[src/rtl/stats_poller_avlstrm_if.sv]
`default_nettype none
//------------------------------------------------------------------------------
// Module : avl_stream_if
// Brief  : Single-beat Avalon-ST style link (valid/ready/sop/eop/data).
// Rev    : 1.0  initial release
//------------------------------------------------------------------------------
interface avl_stream_if #(
    parameter int DW = 64
);
    logic          valid;
    logic          ready;
    logic          sop;
    logic          eop;
    logic [DW-1:0] data;

    modport tx (output valid, output sop, output eop, output data, input ready);
    modport rx (input valid, input sop, input eop, input data, output ready);
endinterface
`default_nettype wire

[src/rtl/stats_poller_avlstrm.sv]
`default_nettype none
//------------------------------------------------------------------------------
// Module : stats_poller_avlstrm
// Brief  : Sweeps stats registers 0..NUM_RD-1 into a local snapshot with stale
//          flags, and forwards one-deep buffered control-register writes.
// Rev    : 1.0  initial release
//------------------------------------------------------------------------------
module stats_poller_avlstrm #(
    parameter int NUM_RD        = 16,
    parameter int SEL           = 0,
    parameter int SEL_W         = 4,
    parameter int TIMEOUT       = 15,
    parameter int POLL_INTERVAL = 1024
) (
    input  logic        Clk,
    input  logic        Rst_n,
    input  logic        start,
    input  logic        wr_valid,
    output logic        wr_ready,
    input  logic [7:0]  wr_addr,
    input  logic [31:0] wr_data,
    output logic        busy,
    output logic        done,
    output logic [31:0] sweep_cnt,
    output logic [15:0] err_cnt,
    input  logic [7:0]  snap_raddr,
    output logic [31:0] snap_rdata,
    output logic        snap_stale,
    avl_stream_if.tx    stats_rd_req,
    avl_stream_if.tx    stats_wr_req,
    avl_stream_if.rx    stats_rd_resp
);

    localparam int c_IW = (NUM_RD > 1) ? $clog2(NUM_RD) : 1;
    localparam int c_TW = $clog2(TIMEOUT + 1);
    localparam int c_PW = $clog2(POLL_INTERVAL);

    localparam logic [29:0]     c_SEL_WORD  = 30'(SEL) << (30 - SEL_W);
    localparam logic [7:0]      c_LAST_IDX  = 8'(NUM_RD - 1);
    localparam logic [c_TW-1:0] c_TIMEOUT   = c_TW'(TIMEOUT);
    localparam logic [c_PW-1:0] c_POLL_LAST = c_PW'(POLL_INTERVAL - 1);

    localparam logic [1:0] c_IDLE = 2'd0;
    localparam logic [1:0] c_REQ  = 2'd1;
    localparam logic [1:0] c_WAIT = 2'd2;
    localparam logic [1:0] c_NEXT = 2'd3;

    logic [1:0]      r_state;
    logic [7:0]      r_idx;
    logic [c_TW-1:0] r_wait_cnt;
    logic [c_PW-1:0] r_interval;
    logic            r_due;
    logic            r_wr_pend;
    logic [7:0]      r_wr_addr;
    logic [31:0]     r_wr_data;
    logic            r_done;
    logic [31:0]     r_sweep_cnt;
    logic [15:0]     r_err_cnt;
    logic [31:0]     r_snap  [NUM_RD];
    logic            r_stale [NUM_RD];
    logic            r_rd_valid;
    logic [29:0]     r_rd_word;
    logic            r_wr_valid;
    logic [61:0]     r_wr_word;

    logic            w_trigger;
    logic            w_issue_wr;
    logic [c_IW-1:0] w_idx;
    logic [c_IW-1:0] w_raddr;
    logic            w_in_range;
    logic            w_unused;

    assign w_trigger  = start | (r_interval == c_POLL_LAST);
    assign w_issue_wr = r_wr_pend & ((r_state == c_IDLE) | (r_state == c_NEXT));
    assign w_idx      = r_idx[c_IW-1:0];
    assign w_raddr    = snap_raddr[c_IW-1:0];
    assign w_in_range = ({1'b0, snap_raddr} < 9'(NUM_RD));

    always_ff @(posedge Clk) begin
        if (!Rst_n) begin
            r_state     <= c_IDLE;
            r_idx       <= '0;
            r_wait_cnt  <= '0;
            r_interval  <= '0;
            r_due       <= 1'b0;
            r_wr_pend   <= 1'b0;
            r_wr_addr   <= '0;
            r_wr_data   <= '0;
            r_done      <= 1'b0;
            r_sweep_cnt <= '0;
            r_err_cnt   <= '0;
            r_rd_valid  <= 1'b0;
            r_rd_word   <= '0;
            r_wr_valid  <= 1'b0;
            r_wr_word   <= '0;
            for (int i = 0; i < NUM_RD; i++) begin
                r_snap[i]  <= '0;
                r_stale[i] <= 1'b1;
            end
        end else begin
            r_rd_valid <= 1'b0;
            r_wr_valid <= 1'b0;
            r_done     <= 1'b0;
            r_interval <= (r_interval == c_POLL_LAST) ? '0 : r_interval + c_PW'(1);

            if (wr_valid && !r_wr_pend) begin
                r_wr_pend <= 1'b1;
                r_wr_addr <= wr_addr;
                r_wr_data <= wr_data;
            end
            if (w_issue_wr) begin
                r_wr_pend  <= 1'b0;
                r_wr_valid <= 1'b1;
                r_wr_word  <= {c_SEL_WORD | {22'b0, r_wr_addr}, r_wr_data};
            end

            case (r_state)
                c_IDLE: begin
                    if (!r_wr_pend && r_due) begin
                        r_due   <= 1'b0;
                        r_idx   <= '0;
                        r_state <= c_REQ;
                    end
                end
                c_REQ: begin
                    r_rd_valid <= 1'b1;
                    r_rd_word  <= c_SEL_WORD | {22'b0, r_idx};
                    r_wait_cnt <= '0;
                    r_state    <= c_WAIT;
                end
                c_WAIT: begin
                    // A response landing on the timeout cycle still counts as good.
                    if (stats_rd_resp.valid) begin
                        r_snap[w_idx]  <= stats_rd_resp.data[31:0];
                        r_stale[w_idx] <= 1'b0;
                        r_state        <= c_NEXT;
                    end else if (r_wait_cnt == c_TIMEOUT) begin
                        r_stale[w_idx] <= 1'b1;
                        if (r_err_cnt != 16'hFFFF) begin
                            r_err_cnt <= r_err_cnt + 16'd1;
                        end
                        r_state <= c_NEXT;
                    end else begin
                        r_wait_cnt <= r_wait_cnt + c_TW'(1);
                    end
                end
                default: begin
                    if (r_idx == c_LAST_IDX) begin
                        r_done      <= 1'b1;
                        r_sweep_cnt <= r_sweep_cnt + 32'd1;
                        r_state     <= c_IDLE;
                    end else begin
                        r_idx   <= r_idx + 8'd1;
                        r_state <= c_REQ;
                    end
                end
            endcase

            // Placed after the FSM so a trigger in the consuming cycle is not lost.
            if (w_trigger) begin
                r_due <= 1'b1;
            end
        end
    end

    assign wr_ready   = ~r_wr_pend;
    assign busy       = (r_state != c_IDLE);
    assign done       = r_done;
    assign sweep_cnt  = r_sweep_cnt;
    assign err_cnt    = r_err_cnt;
    assign snap_rdata = w_in_range ? r_snap[w_raddr] : 32'd0;
    assign snap_stale = w_in_range ? r_stale[w_raddr] : 1'b1;

    assign stats_rd_req.valid = r_rd_valid;
    assign stats_rd_req.sop   = r_rd_valid;
    assign stats_rd_req.eop   = r_rd_valid;
    assign stats_rd_req.data  = {34'b0, r_rd_word};

    assign stats_wr_req.valid = r_wr_valid;
    assign stats_wr_req.sop   = r_wr_valid;
    assign stats_wr_req.eop   = r_wr_valid;
    assign stats_wr_req.data  = {2'b0, r_wr_word};

    assign stats_rd_resp.ready = 1'b1;

    assign w_unused = &{1'b0, stats_rd_req.ready, stats_wr_req.ready, stats_rd_resp.sop,
                        stats_rd_resp.eop, stats_rd_resp.data[63:32]};

endmodule
`default_nettype wire
[src/flat_wrapper.sv]
// flat-port wrapper written by rule: the top's interface ports become plain ports
module stats_poller_avlstrm_flat 
#(
    parameter int NUM_RD        = 16,
    parameter int SEL           = 0,
    parameter int SEL_W         = 4,
    parameter int TIMEOUT       = 15,
    parameter int POLL_INTERVAL = 1024
)
  (Clk, Rst_n, start, wr_valid, wr_ready, wr_addr, wr_data, busy, done, sweep_cnt, err_cnt, snap_raddr, snap_rdata, snap_stale, stats_rd_req_valid, stats_rd_req_sop, stats_rd_req_eop, stats_rd_req_data, stats_rd_req_ready, stats_wr_req_valid, stats_wr_req_sop, stats_wr_req_eop, stats_wr_req_data, stats_wr_req_ready, stats_rd_resp_valid, stats_rd_resp_sop, stats_rd_resp_eop, stats_rd_resp_data, stats_rd_resp_ready);
  avl_stream_if stats_rd_req_i ();
  avl_stream_if stats_wr_req_i ();
  avl_stream_if stats_rd_resp_i ();
  input  logic Clk;
  input  logic Rst_n;
  input  logic start;
  input  logic wr_valid;
  output logic wr_ready;
  input  logic [7:0] wr_addr;
  input  logic [31:0] wr_data;
  output logic busy;
  output logic done;
  output logic [31:0] sweep_cnt;
  output logic [15:0] err_cnt;
  input  logic [7:0] snap_raddr;
  output logic [31:0] snap_rdata;
  output logic snap_stale;
  output wire logic [$bits(stats_rd_req_i.valid)-1:0] stats_rd_req_valid;
  output wire logic [$bits(stats_rd_req_i.sop)-1:0] stats_rd_req_sop;
  output wire logic [$bits(stats_rd_req_i.eop)-1:0] stats_rd_req_eop;
  output wire logic [$bits(stats_rd_req_i.data)-1:0] stats_rd_req_data;
  input wire logic [$bits(stats_rd_req_i.ready)-1:0] stats_rd_req_ready;
  output wire logic [$bits(stats_wr_req_i.valid)-1:0] stats_wr_req_valid;
  output wire logic [$bits(stats_wr_req_i.sop)-1:0] stats_wr_req_sop;
  output wire logic [$bits(stats_wr_req_i.eop)-1:0] stats_wr_req_eop;
  output wire logic [$bits(stats_wr_req_i.data)-1:0] stats_wr_req_data;
  input wire logic [$bits(stats_wr_req_i.ready)-1:0] stats_wr_req_ready;
  input wire logic [$bits(stats_rd_resp_i.valid)-1:0] stats_rd_resp_valid;
  input wire logic [$bits(stats_rd_resp_i.sop)-1:0] stats_rd_resp_sop;
  input wire logic [$bits(stats_rd_resp_i.eop)-1:0] stats_rd_resp_eop;
  input wire logic [$bits(stats_rd_resp_i.data)-1:0] stats_rd_resp_data;
  output wire logic [$bits(stats_rd_resp_i.ready)-1:0] stats_rd_resp_ready;
  assign stats_rd_req_valid = stats_rd_req_i.valid;
  assign stats_rd_req_sop = stats_rd_req_i.sop;
  assign stats_rd_req_eop = stats_rd_req_i.eop;
  assign stats_rd_req_data = stats_rd_req_i.data;
  assign stats_rd_req_i.ready = stats_rd_req_ready;
  assign stats_wr_req_valid = stats_wr_req_i.valid;
  assign stats_wr_req_sop = stats_wr_req_i.sop;
  assign stats_wr_req_eop = stats_wr_req_i.eop;
  assign stats_wr_req_data = stats_wr_req_i.data;
  assign stats_wr_req_i.ready = stats_wr_req_ready;
  assign stats_rd_resp_i.valid = stats_rd_resp_valid;
  assign stats_rd_resp_i.sop = stats_rd_resp_sop;
  assign stats_rd_resp_i.eop = stats_rd_resp_eop;
  assign stats_rd_resp_i.data = stats_rd_resp_data;
  assign stats_rd_resp_ready = stats_rd_resp_i.ready;
  stats_poller_avlstrm #(.NUM_RD(NUM_RD), .SEL(SEL), .SEL_W(SEL_W), .TIMEOUT(TIMEOUT), .POLL_INTERVAL(POLL_INTERVAL)) u_core (.Clk(Clk), .Rst_n(Rst_n), .start(start), .wr_valid(wr_valid), .wr_ready(wr_ready), .wr_addr(wr_addr), .wr_data(wr_data), .busy(busy), .done(done), .sweep_cnt(sweep_cnt), .err_cnt(err_cnt), .snap_raddr(snap_raddr), .snap_rdata(snap_rdata), .snap_stale(snap_stale), .stats_rd_req(stats_rd_req_i), .stats_wr_req(stats_wr_req_i), .stats_rd_resp(stats_rd_resp_i));
endmodule
[config.mk]
export PLATFORM = ihp-sg13g2
export DESIGN_NAME = stats_poller_avlstrm_flat
export DESIGN_NICKNAME = d
export VERILOG_FILES = /design/src/rtl/stats_poller_avlstrm_if.sv /design/src/rtl/stats_poller_avlstrm.sv /design/src/flat_wrapper.sv
export SDC_FILE = /design/constraint.sdc
export NUM_CORES = 1
export LEC_CHECK = 0
export ABC_AREA = 1
export BUFFER_PORTS_ARGS = -buffer_cell sg13g2_buf_2
export CORE_UTILIZATION = 30
export CTS_CLUSTER_DIAMETER = 50
export DETAILED_ROUTE_END_ITERATION = 8
export PLACE_DENSITY = 0.46
export SKIP_LAST_GASP = 1
export SYNTH_ARGS = -nofsm -noshare
export SYNTH_HDL_FRONTEND = slang
export SYNTH_SLANG_ARGS = --single-unit
[constraint.sdc]
create_clock -name Clk -period 5.05 [get_ports Clk]
set_input_delay 1.2625 -clock Clk [delete_from_list [all_inputs] [get_ports Clk]]
set_output_delay 1.2625 -clock Clk [all_outputs]
set_load 0.05 [all_outputs]
# Word-level counts from Yosys, hierarchy flattened
# Memories as Yosys holds them, arrays and structs flattened.
# Index checks and enable logic that the tools add are counted.
[totals] output_inout_bits=219 inputBits=121 ramBits=528 ff_bits=165 wordCells=101 mem_count=2
[op_classes] bitwise=9 mux=36 add_sub_neg=5 eq_ne=12 reduce_logical=21 order_cmp=1
[mem_list] name="u_core.r_snap" depth=16 width=32 rd=1 rd_clocked_by_memory_dff=0 wr=16 line="stats_poller_avlstrm.sv:59" rtl="logic [31:0] r_snap [NUM_RD];"
[mem_list] name="u_core.r_stale" depth=16 width=1 rd=1 rd_clocked_by_memory_dff=0 wr=16 line="stats_poller_avlstrm.sv:60" rtl="logic r_stale [NUM_RD];"
[ops] op="two-way mux 32 bit" n=2
[ops] op="adder 32 x 1 -> 32 bit (second input constant)" n=1
[ops] op="OR reduction 32 bit" n=1
[ops] op="two-way mux 1 bit" n=22
[ops] op="adder 16 x 1 -> 16 bit (second input constant)" n=1
[ops] op="two-way mux 4 bit" n=4
[ops] op="two-way mux 8 bit" n=2
[ops] op="inequality test 16 bit (second input constant)" n=1
[ops] op="case mux 8 bit (2 select lines)" n=1
[ops] op="adder 10 x 1 -> 10 bit (second input constant)" n=1
[ops] op="== test 10 bit (second input constant)" n=1
[ops] op="adder 8 x 1 -> 8 bit (second input constant)" n=1
[ops] op="== test 8 x 4 -> 1 bit (second input constant)" n=1
[ops] op="< comparator 8 x 5 -> 1 bit (second input constant)" n=1
[ops] op="case mux 4 bit (2 select lines)" n=1
[ops] op="nonzero test 2 bit" n=4
[ops] op="two-way mux 2 bit" n=3
[ops] op="inequality test 2 bit (second input constant)" n=3
[ops] op="case mux 2 bit (3 select lines)" n=1
[ops] op="AND reduction 2 bit" n=3
[ops] op="AND reduction 3 bit" n=2
[ops] op="OR reduction 2 bit" n=3
[ops] op="NOT 1 bit" n=5
[ops] op="adder 4 x 1 -> 4 bit (second input constant)" n=1
[ops] op="14 further kinds" n=18

# Logic depth before layout (Yosys ltp)
# Gate-level depths: netlist (run 1).
[logic_depth] word_depth=9 mapped_depth=20

# Worst setup path before layout (run 1)
# OpenSTA, ideal clock, no wires.
[synth_path] kind="input port to output port" startpoint="input port snap_raddr[2]" endpoint="output port snap_rdata[1]" path_slack_ps=1212 t_arrival_ps=2576 required_time_ps=3788 cell_stages=8 path_cell_list="buf_1 -> buf_1 -> buf_1 -> buf_1 -> o21ai_1 -> o21ai_1 -> a21oi_1 -> a221oi_1"
[synth_via] elab_chain_cells=2
[synth_rtl] element="start: declaration" line="flat_wrapper.sv:25" rtl="input logic [7:0] snap_raddr;"
[synth_rtl] element="< comparator 8 x 5 -> 1 bit or memory read (16 x 32 bit) (tied branches)"
[synth_rtl] element="two-way mux 32 bit (*)" line="stats_poller_avlstrm.sv:171" rtl="assign snap_rdata = w_in_range ? r_snap[w_raddr] : 32'd0;"
[synth_rtl] element="end: declaration" line="flat_wrapper.sv:26" rtl="output logic [31:0] snap_rdata;"
# Mark *: on every way between the ends. The rest lies on a longest branch, timed or not.

# Worst setup path in the final report (run 1)
[layout_path] startpoint="input port snap_raddr[0]" endpoint="output port snap_rdata[13]"
# Same word-level chain as after synthesis.

==> results.sh, run 1 <==
export IMPL_setup_viol=0
export IMPL_seq_area_frac_synth_pct=56.6
export IMPL_core_area_um2=198000
export IMPL_cts_htree_levels=5
export IMPL_die_area_um2=233000
export IMPL_grt_pass1_wl_um=227000
export IMPL_tightest_slew_ns=0.898
export IMPL_required_ns=3.79
export IMPL_clkLatencyLatePin_ns=0.42
export IMPL_dp_cells=4901
export IMPL_dpl_hpwl_um=117000
export IMPL_r2r_start="u_core.r_idx[3]"
export IMPL_reg2reg_depth=15
export IMPL_io_pins=340
export IMPL_synth_warnings=1
export IMPL_max_freq_ghz=0.231
export IMPL_regArea_um2=33900
export IMPL_antenna_cells_inserted=0
export IMPL_finalCritPeriodShare_pct=85.8
export IMPL_multi_input_area_um2=21500
export IMPL_synth_cells=3888
export IMPL_cap_violations=0
export IMPL_worstSetupStartpoint="snap_raddr[0]"
export IMPL_port_buffers=222
export IMPL_drive_gt1_share_pct=10.1
export IMPL_r2r_end="u_core.sweep_cnt[31]"
export IMPL_ys_types=27
export IMPL_cp_cell_sequence="buf_2 > buf_1 > buf_2 > buf_1 > buf_1 > nand3_1 > o21ai_1 > a21oi_1 > a221oi_1 > buf_2"
export IMPL_path_clk_slew_ns=0.02
export IMPL_post_route_min_period_ns=4.34
export IMPL_hold_class="flop to flop"
export IMPL_antenna_left=0
export IMPL_path_class="input pin to output pin"
export IMPL_die_y_um=482
export IMPL_yosysTopAreaCell="dfrbpq_1"
export IMPL_rsz0062_at_grt="false"
export IMPL_dr_pass1_iters=5
export IMPL_ctsHoldBuffers=0
export IMPL_cts_resized=0
export IMPL_crit_path_start_kind="input pin"
export IMPL_overflow=0
export IMPL_clock_skew_ns=0.0153
export IMPL_hold_start="u_core.r_interval[0]"
export IMPL_num_vias=27900
export IMPL_synth_seq_cells=693
export IMPL_gp_congestion=0.527
export IMPL_cts_root_buf="buf_16"
export IMPL_finalHoldViolations=0
export IMPL_drt_iter0_drc=1098
export IMPL_grt_pass1_vias=29000
export IMPL_drv_slew=0
export IMPL_cts_setup_buffers=0
export IMPL_crit_arrival_ns=3.07
export IMPL_vias_per_cell=5.38
export IMPL_worstSetupEndpoint="snap_rdata[13]"
export IMPL_crit_cells=10
export IMPL_fillCellCount=12600
export IMPL_crit_buf_inv=6
export IMPL_grt_max_degree=17
export IMPL_cp_slowest_cell="buf_1"
export IMPL_drv_fanout=1
export IMPL_die_w_um=482
export IMPL_path_max_fanout=8
export IMPL_syn2layout_area_growth_pct=30.0
export IMPL_wire_per_inst_um=30.2
export IMPL_peakVddDrop_mv=6.99
export IMPL_drc=0
export IMPL_crit_family="buffers and inverters"
export IMPL_cts_tree="built"
export IMPL_tap_cells=0
export IMPL_synth_area_leaders="dfrbpq_1 57%, o21ai_1 10%, nand2_1 7.9%, nand2b_1 5.7%, nand3_1 5.6%"
export IMPL_clock_sinks=693
export IMPL_tns_ns=0
export IMPL_antenna_found_initial=1
export IMPL_row_count=117
export IMPL_initial_utilization_pct=30.4
export IMPL_nNetsFinal=5213
export IMPL_synth_avg_cell_area_um2=15.4
export IMPL_p_leak_nw=7880
export IMPL_cts_inserted_buffers=189
export IMPL_p_per_area_nw_per_um2=216
export IMPL_reg2reg_slack_ns=2.25
export IMPL_grt_use_total_pct=8.59
export IMPL_maxSlewHeadroom_pct=64.2
export IMPL_hold_ws_ns=0.268
export IMPL_wl_um=157000
export IMPL_yosysTopAreaCellShare_pct=56.6
export IMPL_end_kind="output pin"
export IMPL_cts_buffer_depth=4
export IMPL_stdcell_count=5191
export IMPL_violations="max-fanout violations"
export IMPL_slowest_delay_ns=0.25
export IMPL_status="complete, but fails checks"
export IMPL_syn_area_um2=60000
[cell families (layout without fill, tap and decap cells)]
group / count (synthesis) / in the layout / share of synthesized area (%)
AOI/OAI and AO/OA: 884 / 884 / 13.4
other: 2 / 774 / 0.0242
and+or+nand+nor: 1624 / 1624 / 22.4
buffers and inverters: 685 / 1216 / 7.58
DFF: 693 / 693 / 56.6
[power breakdown]
part           switching [mW]  total [mW]  internal (mW)
Combinational           0.545       0.707          0.162
Sequential             0.0207        7.52           7.50
Clock                    2.40        8.61           6.20
[flip-flops by register name, summed over array words and instances, names as in the netlist]
| register | count |
|---|---|
| u_core.r_snap | 512 |
| u_core.r_wr_word | 40 |
| u_core.r_wr_data | 32 |
| u_core.sweep_cnt | 32 |
| u_core.err_cnt | 16 |
| u_core.r_stale | 16 |
| u_core.r_interval | 10 |
| u_core.r_idx | 8 |
| u_core.r_rd_word | 8 |
| u_core.r_wr_addr | 8 |
| u_core.r_wait_cnt | 4 |
| u_core.r_state | 2 |
| u_core.done | 1 |
| u_core.r_due | 1 |
| u_core.r_wr_pend | 1 |
| u_core.stats_rd_req.eop | 1 |
| u_core.stats_wr_req.eop | 1 |
[Yosys cell counts]
cell / count
a21oi_1: 193
a221oi_1: 8
a22oi_1: 2
and2_1: 4
and3_1: 3
buf_1: 406
buf_4: 1
buf_8: 4
dfrbpq_1: 693
inv_1: 273
inv_4: 1
nand2_1: 653
nand2_2: 4
nand2b_1: 377
nand2b_2: 1
nand3_1: 371
nand4_1: 4
nor2_1: 103
nor2_2: 1
nor2b_1: 20
nor2b_2: 1
nor3_1: 76
nor3_2: 5
nor4_1: 1
o21ai_1: 681
tiehi: 1
tielo: 1
[placed cells by master (no fill, tap or decap), types with 2 or more instances in the layout]
cell type  synthesis  layout
o21ai_1          681     681
a21oi_1          193     193
nand4_1            4       4
tiehi              1     694
dfrbpq_1         693     693
inv_2              0      29
a221oi_1           8       8
buf_16             0     203
buf_8              4      25
nand2_2            4       4
nand2b_1         377     377
a22oi_1            2       2
and2_1             4       4
and3_1             3       3
nor2b_1           20      20
buf_2              0     239
buf_4              1       2
buf_1            406     407
tielo              1      80
inv_1            273     295
inv_4              1      16
nor3_1            76      76
nor2_1           103     103
nand2_1          653     653
nor3_2             5       5
nand3_1          371     371
[worst min path at each step]
stage,cells past startpoint,end,slack [ns]
final,1,u_core.r_interval[0],0.27
after global routing,1,u_core.r_interval[0],0.28
after CTS,1,u_core.r_interval[0],0.27
after detailed placement,1,u_core.r_interval[0],0.26
after global placement,1,u_core.r_interval[0],0.26
after floorplan,1,u_core.r_interval[0],0.25
[stage by stage]
| stage | utilization [%] | power [mW] | setup slack (ns) | instance area [um2] |
|---|---|---|---|---|
| after global routing | 39.5 | 17.2 | 0.537 | 78000 |
| after global placement | 34.3 | 8.28 | 0.682 | 67800 |
| after detailed placement | 34.3 | 8.28 | 0.663 | 67800 |
| final | 39.5 | 16.8 | 0.715 | 78000 |
| after floorplan | - | 8.03 | 1.21 | 65600 |
| after CTS | 39.5 | 16.9 | 0.663 | 78000 |
[layer usage]
| metal | vias up | track usage, % | routed length (um) |
|---|---|---|---|
| Metal1 | 14900 | - | - |
| Metal4 | 2 | 0.0534 | 2790 |
| Metal5 | - | 0 | 2 |
| Metal2 | 12600 | 19.3 | 78900 |
| Metal3 | 359 | 15.2 | 74900 |
[layout make-up]
type,count,share of cell area [%]
sequential,693,43.5
multi-input combinational,2508,27.6
clock buffer,224,12.4
tie,774,7.20
timing repair buffer,652,6.72
inverter,274,1.92
clock inverter,66,0.633
Note: power is estimated with default switching activity, not from simulation.
==> run 2: changes to the inputs <==
Settings changed: ABC_AREA 1 to 0, CORE_UTILIZATION 30 to 45, PLACE_DENSITY 0.46 to 0.64, RECOVER_POWER set to 25.
==> run 2 against run 1 <==
Compared with the run above:
- the run still ends with max-fanout violations unresolved
- sequential power about the same
- maximum frequency increased by 2.3%
- power fell by 6.8%
- critical path depth shrank 2
- wire length fell by 20%
- clock skew fell by 0.0065 ns
- global-route usage grew 0.95 points
- worst hold slack better by 0.020 ns
==> results.sh, run 2 <==
export IMPL_route_metal4_wl_um=2220
export IMPL_regArea_um2=33900
export IMPL_initial_utilization_pct=45.2
export IMPL_rsz0062_at_grt="false"
export IMPL_violations="max-fanout violations"
export IMPL_synth_warnings=1
export IMPL_drc=0
export IMPL_cts_root_buf="buf_16"
export IMPL_synth_cells=3629
export IMPL_die_area_um2=169000
export IMPL_finalCritPeriodShare_pct=83.9
export IMPL_row_count=99
export IMPL_cts_resized=0
export IMPL_grt_max_degree=17
export IMPL_path_class="input pin to output pin"
export IMPL_ctsHoldBuffers=0
export IMPL_dr_pass1_iters=4
export IMPL_drv_slew=0
export IMPL_reg_top3="u_core.r_snap x512, u_core.r_wr_word x40"
export IMPL_r2r_start="u_core.r_idx[2]"
export IMPL_status="complete, but fails checks"
export IMPL_grt_pass1_vias=27500
export IMPL_grt_use_total_pct=9.54
export IMPL_crit_family="buffers and inverters"
export IMPL_ys_types=41
export IMPL_die_y_um=411
export IMPL_synth_common_cells="1133 x nand2_1, 693 x dfrbpq_1, 567 x o21ai_1, 277 x buf_1, 132 x mux4_1"
export IMPL_crit_buf_inv=4
export IMPL_io_pins=340
export IMPL_stdcell_count=4834
export IMPL_slowest_delay_ns=0.33
export IMPL_peakVddDrop_mv=7.13
export IMPL_core_area_um2=140000
export IMPL_metal2_length_um=66300
export IMPL_synth_seq_cells=693
export IMPL_drt_iter0_drc=1188
export IMPL_syn_area_um2=63500
export IMPL_cts_htree_levels=5
export IMPL_overflow=0
export IMPL_multi_input_area_um2=24400
export IMPL_end_kind="output pin"
export IMPL_gp_congestion=0.546
export IMPL_yosys_most_used_dff="dfrbpq_1"
export IMPL_yosysTopAreaCell="dfrbpq_1"
export IMPL_grt_pass1_wl_um=193000
export IMPL_setup_viol=0
export IMPL_cp_cell_sequence="buf_2 > buf_1 > buf_1 > mux4_1 > nor2b_1 > a21oi_1 > o21ai_1 > buf_2"
export IMPL_path_max_fanout=8
export IMPL_hold_ws_ns=0.288
export IMPL_required_ns=3.79
export IMPL_tightest_slew_ns=0.733
export IMPL_path_clk_slew_ns=0.02
export IMPL_synth_most_common_cell="nand2_1"
export IMPL_post_route_min_period_ns=4.24
export IMPL_die_w_um=411
export IMPL_cp_slowest_cell="buf_1"
export IMPL_num_vias=26400
export IMPL_p_total_mw=15.7
export IMPL_yosysTopAreaCellShare_pct=53.4
export IMPL_worstSetupStartpoint="snap_raddr[2]"
export IMPL_antenna_found_initial=1
export IMPL_maxSlewHeadroom_pct=70.8
export IMPL_synth_avg_cell_area_um2=17.5
export IMPL_wl_um=126000
export IMPL_p_leak_nw=4350
export IMPL_largest_reg_flops=512
export IMPL_hold_class="flop to flop"
export IMPL_antenna_left=0
export IMPL_cts_tree="built"
export IMPL_mostFrequentLayoutCell="nand2_1"
export IMPL_port_buffers=222
export IMPL_synth_area_leaders="dfrbpq_1 53%, nand2_1 13%, o21ai_1 8.1%, mux4_1 7.9%, buf_1 3.2%"
export IMPL_dp_cells=4584
export IMPL_hold_start="u_core.r_snap[12][3]"
export IMPL_fillCellCount=7536
export IMPL_vias_per_cell=5.45
export IMPL_finalHoldViolations=0
export IMPL_cap_violations=0
export IMPL_dpl_hpwl_um=95700
export IMPL_clock_sinks=693
export IMPL_top_register="u_core.r_snap"
export IMPL_cts_inserted_buffers=169
export IMPL_cts_setup_buffers=0
export IMPL_drive_gt1_share_pct=8.69
export IMPL_seq_area_frac_synth_pct=53.4
export IMPL_p_per_area_nw_per_um2=200
export IMPL_crit_path_start_kind="input pin"
export IMPL_syn2layout_area_growth_pct=23.3
export IMPL_max_freq_ghz=0.236
export IMPL_cts_buffer_depth=4
export IMPL_wl_metal3_um=57600
export IMPL_tap_cells=0
export IMPL_clock_skew_ns=0.00881
export IMPL_nNetsFinal=4876
export IMPL_wire_per_inst_um=26.1
export IMPL_crit_arrival_ns=2.97
export IMPL_tns_ns=0
export IMPL_clkLatencyLatePin_ns=0.40
export IMPL_drv_fanout=1
export IMPL_mostFrequentLayoutCells="1133 x nand2_1, 694 x tiehi, 693 x dfrbpq_1"
==> run 2: report_power, final <==
part	switching, mW	internal [mW]	total [mW]
clock network	2.17	5.48	7.65
logic	0.356	0.194	0.550
registers	0.0158	7.48	7.49
==> run 2: worst register-to-register path, stage by stage, from the launching register on <==
cell and delay, ns:
dfrbpq_1 0.25, buf_1 0.17, nor2b_2 0.22, nand4_1 0.33, nor2_1 0.34, buf_1 0.26
buf_2 0.21, buf_1 0.21, buf_1 0.23, nand2_1 0.09, o21ai_1 0.05
==> run 2: area by class of cell <==
class / count / area share, %
inverters: 52 / 0.364
multi-input cells: 2405 / 31.2
flip-flops and latches: 693 / 43.4
tie cells: 774 / 7.17
clock buffers: 197 / 11.0
diodes: 1 / 0.00695
repair buffers: 660 / 6.50
clock inverters: 52 / 0.461
==> run 2: cells by family (layout without fill, tap and decap cells) <==
kind of cell,Yosys count,count (layout),share of synthesized area [%]
compound gates,734,734,10.6
xor+xnor,38,38,0.868
buf+inv,529,961,8.06
flops,693,693,53.4
mux,169,169,8.98
other cells,2,775,0.0229
simple gates,1464,1464,18.0
==> run 2: worst paths after layout <==
| kind | cells after the start | to | slack [ns] |
|---|---|---|---|
| max reg2reg | 10 | u_core.r_snap[6][4] | 2.59 |
| min | 2 | u_core.r_snap[12][3] | 0.29 |
| max | 8 | snap_rdata[21] | 0.81 |
| min reg2reg | 2 | u_core.r_snap[12][3] | 0.29 |
==> run 2: metrics by stage <==
step	util, %	area (um2)	setup WS [ns]
5_1_grt	55.7	78300	0.725
2_1_floorplan	-	69100	1.42
3_3_place_gp	49.5	69500	0.800
6_report	55.7	78300	0.814
3_5_place_dp	49.5	69500	0.805
4_1_cts	55.9	78500	0.805
==> run 2: per-layer routing <==
metal	share of wire [%]	GRT usage (%)
Metal2	53	22.9
Metal3	46	15.8
Metal4	1.8	0.0296
Metal5	0	0
==> run 3: changes to the inputs <==
Settings changed: ABC_AREA 0 to 1.
Clock period 5.05 ns to 4.43 ns, I/O delays scaled along.
==> run 3 against run 2 <==
Compared with the run above:
- the run still ends with max-fanout violations unresolved
- die area shrank 5.0%
- core utilization is 2.1 points higher
- combinational power up 44%
- register-to-register slack worse by 0.98 ns
- worst hold slack worse by 0.025 ns
- power increased by 15%
- via count grew 8.6%
- final area decreased by 2.2%
- clock skew up 0.0091 ns
- flip-flop and latch count unchanged
- sequential share of layout area rose by 0.96 points
- critical path depth is 3 higher
- highest routed layer is now Metal5
==> results.sh, run 3 (synthesis gave the netlist of run 1 again) <==
export IMPL_crit_buf_inv=6
export IMPL_drv_slew=0
export IMPL_crit_arrival_ns=2.85
export IMPL_tap_cells=0
export IMPL_path_max_fanout=8
export IMPL_path_class="input pin to output pin"
export IMPL_clock_skew_ns=0.0179
export IMPL_end_kind="output pin"
export IMPL_cp_slowest_cell="a221oi_1"
export IMPL_path_clk_slew_ns=0.02
export IMPL_syn2layout_area_growth_pct=27.7
export IMPL_required_ns=3.32
export IMPL_io_pins=340
export IMPL_slowest_delay_ns=0.23
export IMPL_tns_ns=0
export IMPL_maxSlewHeadroom_pct=73.6
export IMPL_postLayoutCellArea_um2=76600
export IMPL_finalHoldViolations=0
export IMPL_clock_sinks=693
export IMPL_ctsHoldBuffers=0
export IMPL_die_area_um2=160000
export IMPL_cts_setup_buffers=0
export IMPL_wire_per_inst_um=27.8
export IMPL_hold_class="flop to flop"
export IMPL_grt_use_total_pct=11.4
export IMPL_cts_root_buf="buf_16"
export IMPL_dp_cells=4909
export IMPL_violations="max-fanout violations"
export IMPL_cts_tree="built"
export IMPL_gp_congestion=0.541
export IMPL_crit_cells=11
export IMPL_drc=0
export IMPL_crit_path_start_kind="input pin"
export IMPL_p_leak_nw=3930
export IMPL_reg_top3="u_core.r_snap x512, u_core.r_wr_word x40"
export IMPL_mostFrequentLayoutCell="tiehi"
export IMPL_clkLatencyLatePin_ns=0.41
export IMPL_die_y_um=400
export IMPL_reg2reg_slack_ns=1.61
export IMPL_antenna_found_initial=0
export IMPL_grt_max_degree=17
export IMPL_grt_pass1_vias=29000
export IMPL_cp_cell_sequence="buf_2 > buf_4 > buf_1 > buf_1 > buf_1 > nand2_1 > nand3_1 > and2_1 > a22oi_1 > a221oi_1 > buf_2"
export IMPL_crit_family="buffers and inverters"
export IMPL_wl_um=143000
export IMPL_worstSetupEndpoint="snap_rdata[13]"
export IMPL_r2r_start="u_core.r_idx[1]"
export IMPL_dpl_hpwl_um=107000
export IMPL_grt_pass1_wl_um=213000
export IMPL_cap_violations=0
export IMPL_peakVddDrop_mv=20.9
export IMPL_core_area_um2=132000
export IMPL_status="complete, but fails checks"
export IMPL_r2r_end="u_core.sweep_cnt[31]"
export IMPL_port_buffers=222
export IMPL_vias_per_cell=5.56
export IMPL_antenna_left=0
export IMPL_nNetsFinal=5194
export IMPL_finalCritPeriodShare_pct=89.3
export IMPL_row_count=96
export IMPL_top_register="u_core.r_snap"
export IMPL_drive_gt1_share_pct=7.53
export IMPL_stdcell_count=5153
export IMPL_setup_viol=0
export IMPL_cts_resized=0
export IMPL_overflow=0
export IMPL_p_per_area_nw_per_um2=236
export IMPL_num_vias=28600
export IMPL_cts_buffer_depth=4
export IMPL_antenna_cells_inserted=0
export IMPL_post_route_min_period_ns=3.95
export IMPL_die_w_um=400
export IMPL_max_freq_ghz=0.253
export IMPL_cts_inserted_buffers=162
export IMPL_hold_depth=1
export IMPL_worstSetupStartpoint="snap_raddr[2]"
export IMPL_largest_reg_flops=512
export IMPL_reg2reg_depth=15
export IMPL_mostFrequentLayoutCells="694 x tiehi, 693 x dfrbpq_1, 681 x o21ai_1"
export IMPL_drt_iter0_drc=1690
export IMPL_cts_htree_levels=5
export IMPL_drv_fanout=1
export IMPL_tightest_slew_ns=0.661
export IMPL_dr_pass1_iters=5
export IMPL_initial_utilization_pct=45.3
export IMPL_rsz0062_at_grt="false"
export IMPL_placed_cell_area_um2=67900
export IMPL_cp_common_cell="buf_1"
==> run 3: cell types whose count changed in the layout (fill, tap and decap cells not counted), sizes merged, moves of 16 or more <==
cell	delta
mux2	-37
nor3	+63
nor2b	-16
a22oi	-41
nand3	+343
inv	+217
a21oi	+71
xor2	-26
nand2	-478
o21ai	+114
nand2b	+310
nand4	-28
mux4	-132
==> run 3: per-layer routing <==
layer   up-vias  wire, um  GRT usage [%]
Metal2    13200     71400           26.4
Metal3      578     67600           19.7
Metal1    14900         -              -
Metal4        6      3970         0.0993
Metal5        -        69              0
==> run 3: through the flow <==
stage | setup WS, ns | util [%] | hold WS [ns] | power, mW
2_1_floorplan | 0.902 | - | 0.246 | 9.16
3_3_place_gp | 0.516 | 51.3 | 0.257 | 9.41
3_5_place_dp | 0.507 | 51.3 | 0.263 | 9.41
4_1_cts | 0.506 | 58.0 | 0.269 | 18.1
5_1_grt | 0.365 | 57.9 | 0.285 | 18.5
6_report | 0.475 | 57.9 | 0.263 | 18.1
==> run 3: power by group <==
part | internal, mW | switching (mW) | total, mW
clock | 6.25 | 2.48 | 8.73
combinational | 0.181 | 0.611 | 0.792
sequential | 8.55 | 0.0249 | 8.57
==> run 3: final cells by class <==
class,instances,area (um2)
Fill cell,7178,55800
Sequential cell,693,33900
Clock buffer,197,8590
Clock inverter,47,337
Timing Repair Buffer,660,5120
Tie cell,774,5620
Inverter,274,1500
Multi-Input combinational cell,2508,21500
==> run 3: worst min path at each step <==
stage | startpoint | to | slack (ns)
6_report | u_core.r_interval[0] | u_core.r_interval[0] | 0.26
5_1_grt | u_core.r_interval[0] | u_core.r_interval[0] | 0.29
4_1_cts | u_core.r_interval[0] | u_core.r_interval[0] | 0.27
3_5_place_dp | u_core.r_interval[0] | u_core.r_interval[0] | 0.26
3_3_place_gp | u_core.r_interval[0] | u_core.r_interval[0] | 0.26
2_1_floorplan | u_core.r_interval[0] | u_core.r_interval[0] | 0.25
==> run 3: worst reg2reg max path: cells and delay by family (launching register included) <==
| family | cells | stage delay (ns) |
|---|---|---|
| flip-flops | 1 | 0.25 |
| buffers and inverters | 1 | 0.05 |
| AND/OR/NAND/NOR | 14 | 2.41 |
